### src/rtl/dbg_uart_sched_pkg.sv
// Shared constants and state encoding for the debug-snapshot UART scheduler.
package dbg_uart_pkg;
    typedef enum logic [1:0] {ST_IDLE, ST_LOAD, ST_WAIT_ACK, ST_WAIT_DONE} state_t;
    typedef logic [3:0] idx_t;

    localparam int         FRAME_LEN       = 15;
    localparam int         SHADOW_LEN      = FRAME_LEN - 1;
    localparam logic [7:0] SYNC_BYTE_DEF   = 8'hA5;
    localparam int         ACK_TIMEOUT_DEF = 4;

    // Byte positions within a frame; the shadow register holds indices 1..14.
    localparam idx_t IDX_SYNC   = 4'd0;
    localparam idx_t IDX_STATUS = 4'd1;
    localparam idx_t IDX_PC_HI  = 4'd2;
    localparam idx_t IDX_PC_LO  = 4'd3;
    localparam idx_t IDX_SP_HI  = 4'd4;
    localparam idx_t IDX_SP_LO  = 4'd5;
    localparam idx_t IDX_AF_HI  = 4'd6;
    localparam idx_t IDX_AF_LO  = 4'd7;
    localparam idx_t IDX_BC_HI  = 4'd8;
    localparam idx_t IDX_BC_LO  = 4'd9;
    localparam idx_t IDX_DE_HI  = 4'd10;
    localparam idx_t IDX_DE_LO  = 4'd11;
    localparam idx_t IDX_HL_HI  = 4'd12;
    localparam idx_t IDX_HL_LO  = 4'd13;
    localparam idx_t IDX_OPCODE = 4'd14;
    localparam idx_t IDX_LAST   = IDX_OPCODE;
endpackage

### src/rtl/dbg_uart_sched_if.sv
// Byte-level handshake between the frame scheduler and a UART transmitter.
interface dbg_uart_sched_if;
    logic       tx_start;
    logic [7:0] tx_byte;
    logic       tx_busy;

    modport master (output tx_start, output tx_byte, input tx_busy);
    modport slave  (input tx_start, input tx_byte, output tx_busy);
endinterface

### src/rtl/dbg_uart_sched_trig_sync.sv
// Two-flop synchronizer for the core-domain trigger plus rising-edge detect.
module trig_sync (
    input  logic clk,
    input  logic rst_n,
    input  logic trigger,
    output logic pulse
);
    logic [1:0] sync;
    logic       prev;

    always_ff @(posedge clk or negedge rst_n) begin
        if (!rst_n) begin
            sync <= '0;
            prev <= 1'b0;
        end else begin
            sync <= {sync[0], trigger};
            prev <= sync[1];
        end
    end

    assign pulse = sync[1] & ~prev;
endmodule

### src/rtl/dbg_uart_sched.sv
// Captures a CPU register snapshot on trigger and streams it as a 15-byte
// frame to a UART, one byte per tx_start/tx_busy handshake.
module dbg_uart_sched
    import dbg_uart_pkg::*;
#(
    parameter logic [7:0] SYNC_BYTE   = SYNC_BYTE_DEF,
    parameter int         ACK_TIMEOUT = ACK_TIMEOUT_DEF
) (
    input  logic                clk,
    input  logic                rst_n,
    input  logic                trigger,
    input  logic                enable,
    input  logic [7:0]          dbg_status,
    input  logic [15:0]         dbg_pc,
    input  logic [15:0]         dbg_sp,
    input  logic [15:0]         dbg_af,
    input  logic [15:0]         dbg_bc,
    input  logic [15:0]         dbg_de,
    input  logic [15:0]         dbg_hl,
    input  logic [7:0]          dbg_opcode,
    dbg_uart_sched_if.master    uart,
    output logic                busy,
    output logic [7:0]          drop_cnt
);
    localparam int ACK_W = $clog2(ACK_TIMEOUT + 1);

    state_t                         state;
    idx_t                           idx;
    logic [SHADOW_LEN-1:0][7:0]     shadow;
    logic [7:0]                     tx_byte_q;
    logic [ACK_W-1:0]               ack_cnt;
    logic                           trig_pulse;
    logic                           accept;
    logic [7:0]                     next_byte;

    trig_sync u_trig_sync (
        .clk     (clk),
        .rst_n   (rst_n),
        .trigger (trigger),
        .pulse   (trig_pulse)
    );

    assign accept = trig_pulse && (state == ST_IDLE) && enable;
    // Frame byte idx+1 lives at shadow[idx] because byte 0 is the sync marker.
    assign next_byte = (idx < IDX_LAST) ? shadow[idx] : 8'h00;

    always_ff @(posedge clk or negedge rst_n) begin
        if (!rst_n) begin
            state     <= ST_IDLE;
            idx       <= IDX_SYNC;
            shadow    <= '0;
            tx_byte_q <= 8'h00;
            ack_cnt   <= '0;
            busy      <= 1'b0;
            drop_cnt  <= 8'h00;
        end else begin
            if (trig_pulse && !accept && drop_cnt != 8'hFF)
                drop_cnt <= drop_cnt + 8'd1;

            case (state)
                ST_IDLE: begin
                    if (accept) begin
                        shadow    <= {dbg_opcode,
                                      dbg_hl[7:0], dbg_hl[15:8],
                                      dbg_de[7:0], dbg_de[15:8],
                                      dbg_bc[7:0], dbg_bc[15:8],
                                      dbg_af[7:0], dbg_af[15:8],
                                      dbg_sp[7:0], dbg_sp[15:8],
                                      dbg_pc[7:0], dbg_pc[15:8],
                                      dbg_status};
                        idx       <= IDX_SYNC;
                        tx_byte_q <= SYNC_BYTE;
                        busy      <= 1'b1;
                        state     <= ST_LOAD;
                    end
                end
                ST_LOAD: begin
                    if (!uart.tx_busy) begin
                        ack_cnt <= '0;
                        state   <= ST_WAIT_ACK;
                    end
                end
                ST_WAIT_ACK: begin
                    // A UART that never raises tx_busy still gets the frame moving.
                    if (uart.tx_busy || ack_cnt == ACK_W'(ACK_TIMEOUT - 1))
                        state <= ST_WAIT_DONE;
                    else
                        ack_cnt <= ack_cnt + 1'b1;
                end
                ST_WAIT_DONE: begin
                    if (!uart.tx_busy) begin
                        if (idx == IDX_LAST) begin
                            busy  <= 1'b0;
                            state <= ST_IDLE;
                        end else begin
                            idx       <= idx + 4'd1;
                            tx_byte_q <= next_byte;
                            state     <= ST_LOAD;
                        end
                    end
                end
                default: state <= ST_IDLE;
            endcase
        end
    end

    assign uart.tx_start = (state == ST_LOAD) && !uart.tx_busy;
    assign uart.tx_byte  = tx_byte_q;
endmodule

### src/flat_wrapper.sv
// flat-port wrapper written by rule: the top's interface ports become plain ports
module dbg_uart_sched_flat import dbg_uart_pkg::*;
#(
    parameter logic [7:0] SYNC_BYTE   = SYNC_BYTE_DEF,
    parameter int         ACK_TIMEOUT = ACK_TIMEOUT_DEF
)
  (clk, rst_n, trigger, enable, dbg_status, dbg_pc, dbg_sp, dbg_af, dbg_bc, dbg_de, dbg_hl, dbg_opcode, busy, drop_cnt, uart_tx_start, uart_tx_byte, uart_tx_busy);
  dbg_uart_sched_if uart_i ();
  input  logic clk;
  input  logic rst_n;
  input  logic trigger;
  input  logic enable;
  input  logic [7:0] dbg_status;
  input  logic [15:0] dbg_pc;
  input  logic [15:0] dbg_sp;
  input  logic [15:0] dbg_af;
  input  logic [15:0] dbg_bc;
  input  logic [15:0] dbg_de;
  input  logic [15:0] dbg_hl;
  input  logic [7:0] dbg_opcode;
  output logic busy;
  output logic [7:0] drop_cnt;
  output wire logic [$bits(uart_i.tx_start)-1:0] uart_tx_start;
  output wire logic [$bits(uart_i.tx_byte)-1:0] uart_tx_byte;
  input wire logic [$bits(uart_i.tx_busy)-1:0] uart_tx_busy;
  assign uart_tx_start = uart_i.tx_start;
  assign uart_tx_byte = uart_i.tx_byte;
  assign uart_i.tx_busy = uart_tx_busy;
  dbg_uart_sched #(.SYNC_BYTE(SYNC_BYTE), .ACK_TIMEOUT(ACK_TIMEOUT)) u_core (.clk(clk), .rst_n(rst_n), .trigger(trigger), .enable(enable), .dbg_status(dbg_status), .dbg_pc(dbg_pc), .dbg_sp(dbg_sp), .dbg_af(dbg_af), .dbg_bc(dbg_bc), .dbg_de(dbg_de), .dbg_hl(dbg_hl), .dbg_opcode(dbg_opcode), .uart(uart_i), .busy(busy), .drop_cnt(drop_cnt));
endmodule
### config.mk
export PLATFORM = asap7
export DESIGN_NAME = dbg_uart_sched_flat
export DESIGN_NICKNAME = d
export VERILOG_FILES = /design/src/rtl/dbg_uart_sched_pkg.sv /design/src/rtl/dbg_uart_sched_if.sv /design/src/rtl/dbg_uart_sched_trig_sync.sv /design/src/rtl/dbg_uart_sched.sv /design/src/flat_wrapper.sv
export SDC_FILE = /design/constraint.sdc
export NUM_CORES = 1
export LEC_CHECK = 0
export ABC_AREA = 1
export BUFFER_PORTS_ARGS = -buffer_cell BUFx2_ASAP7_75t_R
export CAP_MARGIN = 10
export CELL_PAD_IN_SITES_DETAIL_PLACEMENT = 1
export CELL_PAD_IN_SITES_GLOBAL_PLACEMENT = 1
export CORE_ASPECT_RATIO = 1.2
export CORE_MARGIN = 0.5
export CORE_UTILIZATION = 50
export CORNER = TC
export DETAILED_ROUTE_END_ITERATION = 10
export GPL_TIMING_DRIVEN = 0
export PLACE_DENSITY = 0.91
export SYNTH_ARGS = -nofsm -noshare
export SYNTH_HDL_FRONTEND = slang
export SYNTH_SLANG_ARGS = --single-unit
### constraint.sdc
# times in ps, capacitances in fF
create_clock -name clk -period 432 [get_ports clk]
set_clock_uncertainty 20 [all_clocks]
set_input_delay 64.8 -clock clk [delete_from_list [all_inputs] [get_ports clk]]
set_output_delay 64.8 -clock clk [all_outputs]
set_load 1 [all_outputs]
==> impl_metrics.csv <==
group,metric,value,unit
synth,postSynth.asyncResetShare,100.0,%
global_route,grt-ovfl-total,0,
synth,avgSynthCellArea,0.1413,um2
global_route,grt_pass1_vias,9649,
hold_path,hold_path_startpoint,"dbg_opcode[5]",
finish,drive_gt1_share,38.76,%
finish,final_nets,1439,
synth,synth_top_cell_by_area,"DFFASRHQNx1",
global_route,grt_use_total,17.43,%
sta,report.final.slew_viol_count,0,
floorplanning,die_w,14.70,um
sta,hold_viol,0,
cts,cts_buffer_depth,2,
worst_setup_path,worstReg2RegEnd,"u_core.shadow[46]",
worst_setup_path,crit_path_end_kind,"flip-flop",
synth,synth_cell_types,30,
floorplanning,row_count,60,
hold_path,min_to,"u_core.shadow[109]",
power,cellPowerDensity,14980,nW/um2
placed_design,dp_slack,94.98,ps
cts,clock_latency,87,ps
synth,synth_comb_area_leader,"compound AO/OA/AOI/OAI gates",
synth,synth_seq_cells,141,
drt,dr_total_vias,10350,
synth,syn_inst,797,
synth,yosys_warnings,1,
sta,tns,0,ps
synth,synth_area,112.6,um2
job,cap_violations,0,
cts,postCtsSetupRepairBufs,0,
outcome,outcome,"complete, no violations",
finish,finalNonFillerCells,1454,
floorplanning,dieArea,256.4,um2
drt,first_pass_iters,4,
floorplanning,io_pins,135,
worst_setup_path,reg2reg_from,"u_core.state[0]",
hold_path,hold_depth,3,
finish,areaGrowthSynthToFinish,37.40,%
sta,fin_ws,78.25,ps
worst_setup_path,reg2regPathDepth,6,
worst_setup_path,crit_path_start,"u_core.state[0]",
cts,root_buffer,"BUFx4",
worst_setup_path,slowest_stage,"DFFASRHQNx1",
synth,synthXorXnorAreaFrac,0.9969,%
synth,ys_top_cells_by_area,"DFFASRHQNx1 (47%), NOR2x1 (13%), AO21x1 (9.5%), OAI21x1 (6.5%), AOI21x1 (5.9%)",
worst_setup_path,cp.arrival,400,ps
synth,synth_top_cell_area_share,47.46,%
sta,fmax,2827,MHz
floorplanning,die_h,17.44,um
placed_design,io_buffers,134,
sta,slew_headroom,52.63,%
floorplanning,core_region_area,220.5,um2
drt,wl,4.100,mm
placed_design,hpwl,1.943,mm
power,design_power_total,0.002319,W
cts,clk_pin_slew_worst_paths,16,ps
synth,synthSimpleGateAreaFrac,22.40,%
synth,yosysMostFrequentCell,"NOR2x1",
sta,finalCriticalPeriod,353.7,ps
sta,rsz0062_at_grt,"false",
placed_design,dp.cells,1193,
worst_setup_path,critPathMaxFanout,10,
synth,synthTopCellsByCount,"NOR2x1 (161), DFFASRHQNx1 (141), AO21x1 (122)",
synth,synth-adder-area-share,0,%
drt,drc_errors,0,
worst_setup_path,crit_type,"flip-flop to flip-flop",
synth,synth-main-ff-cell,"DFFASRHQNx1",
cts,htreeDepth,4,
finish,n_antenna_cell,0,
cts,numCtsBuffers,17,
power,vdd_drop_max,3.961,mV
drt,routed_via_density,7.115,
synth,synth_compound_area_share,22.62,%
global_route,grt_pass1_wl,5.408,mm
cts,cts_resized,0,
global_route,grt_max_degree,60,
sta,tightest_slew,151.6,ps
placed_design,gp_congestion,0.5496,
worst_setup_path,cpPeakStageDelay,96,ps
cts,cts_tree,"done",
sta,fin_crit_sh,81.89,%
worst_setup_path,crit_chain,"NAND2x2 > NOR2x2 > BUFx3 > BUFx2 > NOR2x1 > AO21x1",
worst_setup_path,worst_setup_path_start_kind,"flip-flop",
drt,wl_per_cell,2.820,um
worst_setup_path,r2r_slack,78,ps
hold_path,hold_path_class,"input port to flip-flop",
drt,drtAntennaViolNets,0,
floorplanning,initial_utilization,51.08,%
synth,yosysSeqAreaShare,47.46,%
power,leakagePower,107.4,nW
drt,drtIter0Drc,226,
worst_setup_path,cp.required,478,ps
cts,cts_sinks,141,
sta,setup_viol,0,
-- cells in the final DEF (no fill, tap or decap) --
cell type / n
BUFx4: 4
XOR2x2: 6
INVx2: 6
BUFx10: 19
AOI22x1: 1
NOR2x2: 1
OR3x1: 9
INVx3: 4
NAND3x2: 1
BUFx8: 2
AND3x1: 5
OA22x2: 1
BUFx12f: 1
INVx4: 4
AOI21x1: 57
NOR3x1: 1
INVx1: 69
BUFx2: 399
DFFASRHQNx1: 141
AND2x2: 27
OA21x2: 5
INVx5: 2
BUFx24: 2
NAND2x2: 9
XNOR2x2: 1
NAND2x1: 44
OR2x2: 15
NAND3x1: 3
BUFx5: 1
TIEHIx1: 141
BUFx3: 7
OAI21x1: 63
AO21x1: 122
NOR2x1: 161
-- what timing repair did --
action / CTS / global route
hold buffers: 222 / 8
endpoints found under the hold margin: 152 / 8
endpoints found under the setup margin: 0 / 0
-- worst max path at each step --
stage                                  end  cells after the start
floorplan           u_core.uart.tx_byte[2]                      9
global placement         u_core.shadow[75]                      1
detailed placement      u_core.drop_cnt[6]                      7
CTS                          uart_tx_start                      3
global route        u_core.uart.tx_byte[5]                      9
finish                   u_core.shadow[46]                      6
-- layout make-up --
type	instances	area, um2
repair buffers	366	27.44
well taps	120	3.499
inverters	77	3.558
clock inverters	8	0.6561
fillers	1794	65.71
flip-flops and latches	141	53.45
multi-input cells	532	51.82
plain buffers	46	3.747
clock buffers	23	4.403
tie cells	141	6.167
-- through the flow --
stage / hold slack [ps] / util [%] / cell area, um2
CTS: 0.05508 / 69.93 / 154.2
detailed placement: 29.64 / 60.29 / 132.9
global route: -0.8155 / 70.19 / 154.7
global placement: 27.55 / 59.88 / 132.0
floorplan: 23.64 / - / 118.7
finish: 1.441 / 70.19 / 154.7
-- cell families (layout without fill, tap and decap cells) --
logic type / count (synthesis) / in the layout
AOI/OAI and AO/OA: 249 / 249
DFF: 141 / 141
and+or+nand+nor: 276 / 276
other: 1 / 141
xor gates and xnor gates: 7 / 7
buffers and inverters: 123 / 520
-- where the power goes --
part | leakage [nW] | total, W | internal (W) | switching (W)
Combinational | 75.3 | 0.00110 | 0.000485 | 0.000610
Clock | 7.24 | 0.000388 | 0.000216 | 0.000172
Sequential | 24.9 | 0.000835 | 0.000654 | 0.000182
-- registers in the layout, indices dropped and copies added (netlist names) --
| register | cells |
|---|---|
| u_core.shadow | 112 |
| u_core.drop_cnt | 8 |
| u_core.uart.tx_byte | 8 |
| u_core.idx | 4 |
| u_core.ack_cnt | 3 |
| u_core.state | 2 |
| u_core.u_trig_sync.sync | 2 |
| u_core.busy | 1 |
| u_core.u_trig_sync.prev | 1 |
-- worst max-delay path, delay by kind of cell, from the launching register on --
family,cells,cell delay [ps]
AOI/OAI and AO/OA,1,22
buffers and inverters,2,86
DFF,1,96
and+or+nand+nor,3,101
-- metal layers --
| metal | track usage [%] | wire, um | part of all wire (%) |
|---|---|---|---|
| M7 | 0 | 0 | 0 |
| M5 | 4.712 | 165 | 4.0 |
| M4 | 3.577 | 460 | 11 |
| M2 | 36.29 | 1196 | 29 |
| M6 | 0 | 1 | 0.024 |
| M3 | 39.96 | 2277 | 56 |
(Power assumes the default switching activity.)
